===== src/rtl/param_stack.sv =====
// param_stack : LIFO stack of DEPTH entries, WIDTH bits each, with a combinational
// top-of-stack view and a peek port that reads any entry below the top.
//
// Optional feature: define PARAM_STACK_ERR_EN to add sticky overflow and underflow
// flags. Without it both flags are tied to 0, err_clr is ignored and no error
// registers exist.
//
// Operation priority each cycle: flush > push&pop (replace top) > push > pop > idle.
// A push and a pop on an empty stack act as a plain push.
// Status outputs depend only on the registered occupancy count.

module param_stack #(
   parameter int WIDTH     = 19,
   parameter int DEPTH     = 16,
   parameter int AFULL_LVL = DEPTH - 2
) (
   input  logic                       clk,
   input  logic                       reset,
   input  logic                       push,
   input  logic                       pop,
   input  logic                       flush,
   input  logic [WIDTH-1:0]           push_data,
   input  logic [$clog2(DEPTH)-1:0]   rd_idx,
   output logic [WIDTH-1:0]           top_data,
   output logic [WIDTH-1:0]           rd_data,
   output logic                       rd_valid,
   output logic [$clog2(DEPTH):0]     count,
   output logic                       stack_empty,
   output logic                       stack_full,
   output logic                       almost_full,
   input  logic                       err_clr,
   output logic                       overflow,
   output logic                       underflow
);

   localparam int AW = $clog2(DEPTH);

   // Occupancy constants held in count's width so the comparisons need no casts.
   localparam logic [AW:0]   DEPTH_CNT = (AW+1)'(DEPTH);
   localparam logic [AW:0]   AFULL_CNT = (AW+1)'(AFULL_LVL);
   localparam logic [AW:0]   CNT_ONE   = (AW+1)'(1);
   localparam logic [AW-1:0] IDX_ONE   = AW'(1);

   // Storage, bottom entry at index 0; entry i holds live data while i < count.
   logic [WIDTH-1:0] mem [DEPTH];

   // Decoded operations for this cycle, after priority resolution.
   logic            is_empty;
   logic            is_full;
   logic            replace_op;
   logic            push_op;
   logic            pop_op;
   logic            push_ok;
   logic            pop_ok;
   logic            wr_en;
   logic            ovf_evt;
   logic            unf_evt;
   logic [AW-1:0]   top_idx;
   logic [AW-1:0]   peek_idx;
   logic [AW-1:0]   wr_addr;

   assign is_empty = (count == '0);
   assign is_full  = (count == DEPTH_CNT);

   // The lower AW bits of count address the next free slot; when the stack is full
   // they wrap to 0, so subtracting one still lands on the top entry (DEPTH-1).
   assign top_idx  = count[AW-1:0] - IDX_ONE;
   assign peek_idx = count[AW-1:0] - IDX_ONE - rd_idx;

   // Resolve flush / replace / push / pop priority into one-hot style enables.
   always_comb begin
      replace_op = 1'b0;
      push_op    = 1'b0;
      pop_op     = 1'b0;
      if (!flush) begin
         if (push && pop && !is_empty) begin
            replace_op = 1'b1;
         end else if (push) begin
            push_op = 1'b1;
         end else if (pop) begin
            pop_op = 1'b1;
         end
      end
   end

   assign push_ok = push_op && !is_full;
   assign pop_ok  = pop_op && !is_empty;
   assign ovf_evt = push_op && is_full;
   assign unf_evt = pop_op && is_empty;

   // A replace writes over the current top; a plain push writes the next free slot.
   assign wr_en   = push_ok || replace_op;
   assign wr_addr = replace_op ? top_idx : count[AW-1:0];

   // Array write port; reset clears every entry so stale data never reappears.
   always_ff @(posedge clk or posedge reset) begin
      if (reset) begin
         for (int i = 0; i < DEPTH; i++) begin
            mem[i] <= '0;
         end
      end else if (wr_en) begin
         mem[wr_addr] <= push_data;
      end
   end

   // Occupancy counter; flush only rewinds the count and leaves the array alone.
   always_ff @(posedge clk or posedge reset) begin
      if (reset) begin
         count <= '0;
      end else if (flush) begin
         count <= '0;
      end else if (push_ok) begin
         count <= count + CNT_ONE;
      end else if (pop_ok) begin
         count <= count - CNT_ONE;
      end
   end

   // Read side: top view and peek view, both forced to zero when nothing is there.
   always_comb begin
      top_data = '0;
      rd_data  = '0;
      rd_valid = ({1'b0, rd_idx} < count);
      if (!is_empty) begin
         top_data = mem[top_idx];
      end
      if (rd_valid) begin
         rd_data = mem[peek_idx];
      end
   end

   assign stack_empty = is_empty;
   assign stack_full  = is_full;
   assign almost_full = (count >= AFULL_CNT);

`ifdef PARAM_STACK_ERR_EN

   logic overflow_q;
   logic underflow_q;

   // Sticky overflow flag; a new event in the same cycle as err_clr keeps it set.
   always_ff @(posedge clk or posedge reset) begin
      if (reset) begin
         overflow_q <= 1'b0;
      end else if (ovf_evt) begin
         overflow_q <= 1'b1;
      end else if (err_clr) begin
         overflow_q <= 1'b0;
      end
   end

   // Sticky underflow flag with the same set-wins rule against err_clr.
   always_ff @(posedge clk or posedge reset) begin
      if (reset) begin
         underflow_q <= 1'b0;
      end else if (unf_evt) begin
         underflow_q <= 1'b1;
      end else if (err_clr) begin
         underflow_q <= 1'b0;
      end
   end

   assign overflow  = overflow_q;
   assign underflow = underflow_q;

`else

   // Error reporting is compiled out: flags read as 0 and the event terms go nowhere.
   logic unused_err;
   assign unused_err = ^{err_clr, ovf_evt, unf_evt};
   assign overflow   = 1'b0;
   assign underflow  = 1'b0;

`endif

endmodule


===== config.mk =====
export PLATFORM = asap7
export DESIGN_NAME = param_stack
export DESIGN_NICKNAME = d
export VERILOG_FILES = /design/src/rtl/param_stack.sv
export SDC_FILE = /design/constraint.sdc
export NUM_CORES = 1
export LEC_CHECK = 0
export ABC_AREA = 1
export BUFFER_PORTS_ARGS = -buffer_cell BUFx2_ASAP7_75t_R
export CAP_MARGIN = 30
export CORE_ASPECT_RATIO = 1.5
export CORE_MARGIN = 1.5
export CORE_UTILIZATION = 57
export CORNER = BC
export DETAILED_ROUTE_END_ITERATION = 8
export PLACE_DENSITY = 0.79
export SYNTH_ARGS = -nofsm -noshare
export SYNTH_HDL_FRONTEND = slang
export SYNTH_SLANG_ARGS = --single-unit

===== constraint.sdc =====
# times in ps, capacitances in fF
create_clock -name clk -period 741 [get_ports clk]
set_input_delay 222.3 -clock clk [delete_from_list [all_inputs] [get_ports clk]]
set_output_delay 222.3 -clock clk [all_outputs]
set_load 5 [all_outputs]

==> run metrics, run 1 <==
unrepaired setup endpoints after global routing false; Max Cap Viol 0; DIE HEIGHT 32.8 um; Pins Over Slew Limit 0; type of the worst setup path reg2out; CTS Hold Bufs 0; final hold viol count 0; leakage power 173 nW; syn_area_per_cell 0.133 um^2; ys flop type DFFASRHQNx1; CP Cell Sequence BUFx3 -> AND2x4 -> NOR2x1 -> BUFx3 -> INVx1 -> FAx1 -> BUFx3 -> BUFx6f -> INVx2 -> BUFx6f -> AO21x1 -> AO21x1 -> AOI21x1 -> OAI21x1 -> AOI21x1 -> BUFx2; CTS tree built; xor/xnor share of the synthesized area 0.285%; type of origin of the critical path register; fraction of the mapped netlist area in adder cells 0.181%; worst vdd ir 12.0 mV; Ant. Diodes 0; # rows 109; Synth Instances 2,541; Placer Congestion 0.593; number of fill cells 2,919; status finished clean; post-DR vias/cell 8.63; Power Density 16,900 mW/mm^2; TritonCTS Buffers 17; ys async rst share 100%; Reg clk slew, reported paths 17 ps; Final ANT Viol Nets 0; Via Count 25,784; Synth Cell Area 338 um^2; CP bufs+invs 8; hpwl dp 5.72 mm; Initial DRC Count 640; placed instance count 2,951; Post-Layout Cell Count 2,986; CP max-delay cell FAx1; M4 WL 1.63 mm; Root Driver BUFx8; Slew @ Worst Pin 291 ps; crit-path leading delay family buffers and inverters; main combinational cell family by area after synthesis compound AO/OA/AOI/OAI gates; Die Footprint 751 um^2; GRT Total Usage 14.4%; Max Clock Skew 6.54 ps; Nets 2,790; final wirelength 9.25 mm; DIE WIDTH 22.9 um; crit path DAT 500 ps; largest net degree at the start of global routing 106; Power Total 6.09 mW; Seq cells post-synth 309; minimum clock period 722 ps; Slew HR 9.01%; Max clock buf depth 3; clock latency on the worst-skew pair 68 ps; crit end category primary output; DR pass1 iterations 7; H-tree depth 1; core area 583 um^2; crit-path max FO 44; most used cell, CP BUFx3; simple-gate area share of the yosys netlist 21.5%; Yosys warnings 1; WL M2 2.46 mm; per-cell routed wire length 3.10 um; IO buf count 74; Layout area overhead 6.45%; Initial Util 57.9%; setup TNS 0 ps; final setup violation count 0; worst min path class reg2reg; Final Cycle Share 97.5%; Ports 78; top cells by area, synth DFFASRHQNx1, AO21x1, NAND3x1; Max Clock Freq 1.38 GHz; Final WS setup 18.6 ps; first-pass GRT wire length 13.6 mm; fraction of layout cells with a size suffix above 1 12.3%; Synth cell types 37; top-area cell type share of the netlist area 34.7%; data required time of the worst path 519 ps; worst slack, placed 24.2 ps; drt drc 0; sequential cell area fraction in the yosys report 34.7%; Max stage delay on crit path 42 ps; # clock sinks 309; M3 routed WL 4.88 mm; area leader, netlist DFFASRHQNx1; Compound-Gate Fraction of Synth Area 34.1%; GRT overflow 0; vias in the first global route 22,782
layout make-up:
cell class              count  area, um^2  area share, %
clock buffers              26        6.09           1.69
clock inverters             3       0.481          0.134
inverters                 252        11.3           3.14
multi-input cells        1715         190           52.8
flip-flops and latches    309         117           32.6
well taps                 218        6.36           1.77
tie cells                 311        13.6           3.78
repair buffers            152        14.8           4.13
per-stage QoR:
stage | area (um^2) | utilization [%] | hold WS [ps]
after floorplan | 351 | - | 45.4
after global placement | 351 | 60.1 | 46.8
after detailed placement | 352 | 60.4 | 47.4
after CTS | 359 | 61.5 | 47.7
after global routing | 360 | 61.7 | 49.9
final | 360 | 61.7 | 47.9
flip-flops by register name, indices dropped and copies added, names as in the netlist:
name and cells:
mem 304, count 5
cell usage in the layout, fill, tap and decap left out, types with 3 or more instances in the layout:
cell         count
OA211x2          9
OA21x2          94
DFFASRHQNx1    309
AOI22x1         39
OA22x2          10
AO21x1         436
INVx3            4
BUFx3           48
AND2x2           5
AND3x1           4
NOR2x2           9
BUFx16f         19
NAND2x2         12
BUFx2           80
OAI21x1        206
BUFx6f          25
XOR2x2           4
BUFx8            4
AOI21x1        189
FAx1             3
NOR3x1          76
TIEHIx1        309
NAND3x1        154
AO221x1         26
OAI22x1         17
NOR2x1         105
AO22x1          49
NAND2x1        258
INVx2            8
INVx1          240
report_power, final:
group	internal [mW]	switching [mW]	total, mW	leakage [nW]
clock network	0.229	0.227	0.456	6.14
logic	1.64	2.79	4.43	131
registers	0.989	0.218	1.21	35.8
tightest hold or removal path: cells and delay by family, from the launching register on:
| kind | cells | cell delay [ps] |
|---|---|---|
| AO/OA/AOI/OAI | 1 | 13 |
| flip-flops | 1 | 42 |
| AND/OR/NAND/NOR | 1 | 5 |
metal layers:
| layer | up-vias | track usage (%) | share of wire, % |
|---|---|---|---|
| M1 | 8726 | - | - |
| M2 | 14259 | 31.1 | 27 |
| M3 | 2536 | 32.3 | 53 |
| M4 | 259 | 3.56 | 18 |
| M5 | 4 | 2.84 | 3.0 |
| M6 | 0 | 0 | 0.043 |
| M7 | - | 0 | 0 |
kinds of logic (layout without fill, tap and decap cells):
group	Yosys count	count (layout)
AO/OA/AOI/OAI	1078	1078
AND/OR/NAND/NOR	628	628
buffers and inverters	515	433
flip-flops	309	309
XOR/XNOR	6	6
adder cells (fa/ha/maj)	3	3
other	2	311
cells in the mapped netlist, types with 6 or more instances:
master,n
AND2x2,6
AO21x1,436
AO221x1,26
AO22x1,49
AOI21x1,189
AOI22x1,39
BUFx2,213
BUFx3,39
DFFASRHQNx1,309
INVx1,247
NAND2x1,262
NAND2x2,8
NAND3x1,154
NOR2x1,109
NOR3x1,76
OA211x2,9
OA21x2,94
OA22x2,10
OAI21x1,206
OAI22x1,17
path summary, 6_finish.rpt:
kind / slack (ps) / cells past startpoint / end / start
worst min register to register: 48 / 2 / mem[194] / mem[194]
worst max-delay path: 19 / 16 / rd_data[0] / count[0]
worst min-delay path: 48 / 2 / mem[194] / mem[194]
max in group asynchronous: 398 / 3 / mem[147] / reset
min in group asynchronous: 162 / 2 / mem[61] / reset
worst max register to register: 185 / 11 / mem[290] / count[0]
repair_timing:
action                     4_1_cts  5_1_grt
setup buffers                    0        6
gates resized for setup          0        1
setup endpoints to repair        0       17
(Power assumes the default switching activity.)
==> run 2: changes to the inputs <==
--- a/config.mk
+++ b/config.mk
@@ -5,7 +5,6 @@
 export SDC_FILE = /design/constraint.sdc
 export NUM_CORES = 1
 export LEC_CHECK = 0
-export ABC_AREA = 1
 export BUFFER_PORTS_ARGS = -buffer_cell BUFx2_ASAP7_75t_R
 export CAP_MARGIN = 30
 export CORE_ASPECT_RATIO = 1.5
@@ -13,6 +12,7 @@
 export CORE_UTILIZATION = 57
 export CORNER = BC
 export DETAILED_ROUTE_END_ITERATION = 8
+export MAX_ROUTING_LAYER = M5
 export PLACE_DENSITY = 0.79
 export SYNTH_ARGS = -nofsm -noshare
 export SYNTH_HDL_FRONTEND = slang
==> run 2 against run 1 <==
Against the previous run:
- via count decreased by 14%
- hold slack improved by 1.5 ps
- wire length decreased by 15%
- critical endpoint is now rd_data[7]
- largest cell class unchanged
- maximum frequency decreased by 2.1%
- global-route usage increased by 3.9 points
- design area decreased by 13%
- largest power group unchanged
- cell count decreased by 13%
- first-iteration DRC count increased by 5.0%
- clock skew increased by 0.16 ps
- critical path depth decreased by 3
==> run metrics, run 2 <==
top-area cell type share of the netlist area 40.4% (+5.8 points); simple-gate area share of the yosys netlist 20.8% (-0.62 points); GRT Total Usage 18.3% (+3.9 points); xor/xnor share of the synthesized area 0.609% (+0.32 points); Via Count 22,159 (-14%); Synth cell types 45 (+22%); Synth Instances 2,120 (-17%); leakage power 175 nW (+1.4%); Max Cap Viol 0 (unchanged); Post-CTS Setup Bufs 2 (+2); final hold viol count 0 (unchanged); worst vdd ir 6.09 mV (-49%); Root Driver BUFx8; post-DR vias/cell 8.56 (-0.92%); number of fill cells 2,584 (-11%); crit path DAT 516 ps (+16 ps); max FFs per register 304 (unchanged); vias in the first global route 19,099 (-16%); Die Footprint 655 um^2 (-13%); most common cell after layout, fill and taps aside NAND2x1; worst reg-to-reg setup slack 303 ps (+119 ps); drt drc 0 (unchanged); final setup violation count 0 (unchanged); CTS Hold Bufs 0 (unchanged); post-CTS sizing 0 (unchanged); Placer Congestion 0.655 (+10%); GRT overflow 0 (unchanged); setup TNS 0 ps (unchanged); Final Cycle Share 99.6% (+2.1 points); H-tree depth 1 (unchanged); WHS Endpoint mem[39]; top cells by area, synth DFFASRHQNx1, NAND2x1, OA21x2; fraction of the mapped netlist area in adder cells 0.302% (+0.12 points); Reg2Reg Depth 10 (-1); CTS tree built; Max Clock Freq 1.36 GHz (-2.1%); Ant. Diodes 0 (unchanged); Slew @ Worst Pin 254 ps (-36.8 ps); register area 117 um^2 (unchanged); Crit Reg-Reg Startpoint count[1]; final design utilization 62.2% (+0.60 points); hold_sp mem[39]; Initial DRC Count 672 (+5.0%); Reg-to-Reg End mem[97]; Power Density 16,000 mW/mm^2 (-5.6%); type of origin of the critical path register; Seq cells post-synth 309 (unchanged); type of the worst setup path reg2out; final wirelength 7.82 mm (-15%); ys flop type DFFASRHQNx1; minimum clock period 738 ps (+15.6 ps); Yosys warnings 1 (unchanged); area leader, netlist DFFASRHQNx1; unrepaired setup endpoints after global routing false; Compound-Gate Fraction of Synth Area 30.0% (-4.1 points); multi-input logic area 150 um^2 (-21%); most frequent cells in the layout NAND2x1, OA21x2, DFFASRHQNx1, TIEHIx1, OA211x2; most flop-heavy register mem; core area 501 um^2 (-14%); per-cell routed wire length 3.02 um (-2.6%); TritonCTS Buffers 17 (unchanged); Max clock buf depth 3 (unchanged); top-count cell post-synth NAND2x1; Nets 2,410 (-14%); hpwl dp 4.65 mm (-19%); WHS Path Cells 2 (unchanged); Top Registers mem (304), count (5); DR pass1 iterations 4 (-3); Commonest cells post-synth NAND2x1, OA21x2, DFFASRHQNx1; worst min path class reg2reg; Slew HR 20.5% (+11 points); Final ANT Viol Nets 0 (unchanged); Layout area overhead 7.59%; Max Clock Skew 6.70 ps (+0.161 ps); Power Total 4.98 mW (-18%); Pins Over Slew Limit 0 (unchanged); first-pass GRT wire length 11.5 mm (-16%); DIE HEIGHT 30.6 um (-6.7%); ys async rst share 100% (unchanged); sequential cell area fraction in the yosys report 40.4% (+5.8 points); # clock sinks 309 (unchanged); Synth Cell Area 290 um^2 (-14%); Reg clk slew, reported paths 15 ps (-2 ps); DIE WIDTH 21.4 um (-6.4%); data required time of the worst path 519 ps (about the same); Ports 78 (unchanged); largest net degree at the start of global routing 114 (+7.5%); Initial Util 57.9% (-0.059 points); # rows 101 (-7.3%); main combinational cell family by area after synthesis compound AO/OA/AOI/OAI gates; status finished clean; crit-path max FO 45 (+2.3%); IO buf count 74 (unchanged); syn_area_per_cell 0.137 um^2 (+2.8%); crit end category primary output; fraction of layout cells with a size suffix above 1 36.5% (+24 points); clock latency on the worst-skew pair 68 ps (about the same)
[run 2: changes by cell type after synthesis, sizes merged, moves of 75 or more]
cell   delta
NAND2   +171
OAI21   -189
OA21    +230
OA211   +126
OR3      +75
INV     -122
NOR3     -75
AND2    +108
AOI21   -165
AO21    -311
NAND3   -153
NOR2    -110
[run 2: stage by stage]
| stage | instances | cell area, um^2 | hold WS [ps] | setup WS, ps |
|---|---|---|---|---|
| after floorplan | 2429 | 303 | 46.6 | 46.6 |
| after global placement | 2558 | 304 | 48.6 | 18.2 |
| after detailed placement | 2559 | 305 | 48.1 | 18.6 |
| after CTS | 2590 | 312 | 49.4 | 16.1 |
| after global routing | 2590 | 312 | 49.9 | 3.19 |
| final | 2590 | 312 | 49.4 | 3.02 |
[run 2: area by class of cell]
cell class / instances / share of cell area [%]
repair buffers: 138 / 4.01
well taps: 202 / 1.89
multi-input cells: 1471 / 48.1
inverters: 130 / 1.88
tie cells: 311 / 4.36
clock inverters: 8 / 0.332
clock buffers: 21 / 1.84
flip-flops and latches: 309 / 37.6
[run 2: cell families after synthesis]
kind of cell    after synthesis
buf+inv                     338
flops                       309
compound gates              770
other cells                   2
simple gates                685
fa+ha+maj                     5
xor+xnor                     11
[run 2: worst max-delay path by stage]
stage / startpoint / end / slack, ps / depth (start not counted)
floorplan: rd_idx[0] / rd_data[3] / 47 / 9
global placement: rd_idx[0] / rd_data[7] / 18 / 12
detailed placement: rd_idx[0] / rd_data[7] / 19 / 12
CTS: count[2] / rd_data[7] / 16 / 13
global route: count[2] / rd_data[0] / 3 / 13
finish: count[2] / rd_data[7] / 3 / 13
[run 2: critical path, cell delays in order (launching register included)]
cell	delay, ps
DFFASRHQNx1	45
BUFx3	49
AND2x2	36
NOR2x1	38
INVx2	38
FAx1	36
BUFx3	22
INVx1	15
BUFx6f	21
OA211x2	38
OA21x2	17
AO21x1	18
AO32x1	24
BUFx2	21
[run 2: power breakdown]
part | switching [mW] | leakage (nW) | internal, mW
Sequential | 0.294 | 39.3 | 1.04
Combinational | 1.56 | 130 | 1.63
Clock | 0.233 | 6.38 | 0.227
Total | 2.09 | 175 | 2.90
[run 2: metal layers]
layer	track usage (%)	up-vias	wire length, um
M4	3.35	198	1360
M6	-	0	0
M7	-	-	0
M3	30.0	2171	3930
M2	32.3	12258	2300
M1	-	7532	-
M5	2.69	0	227
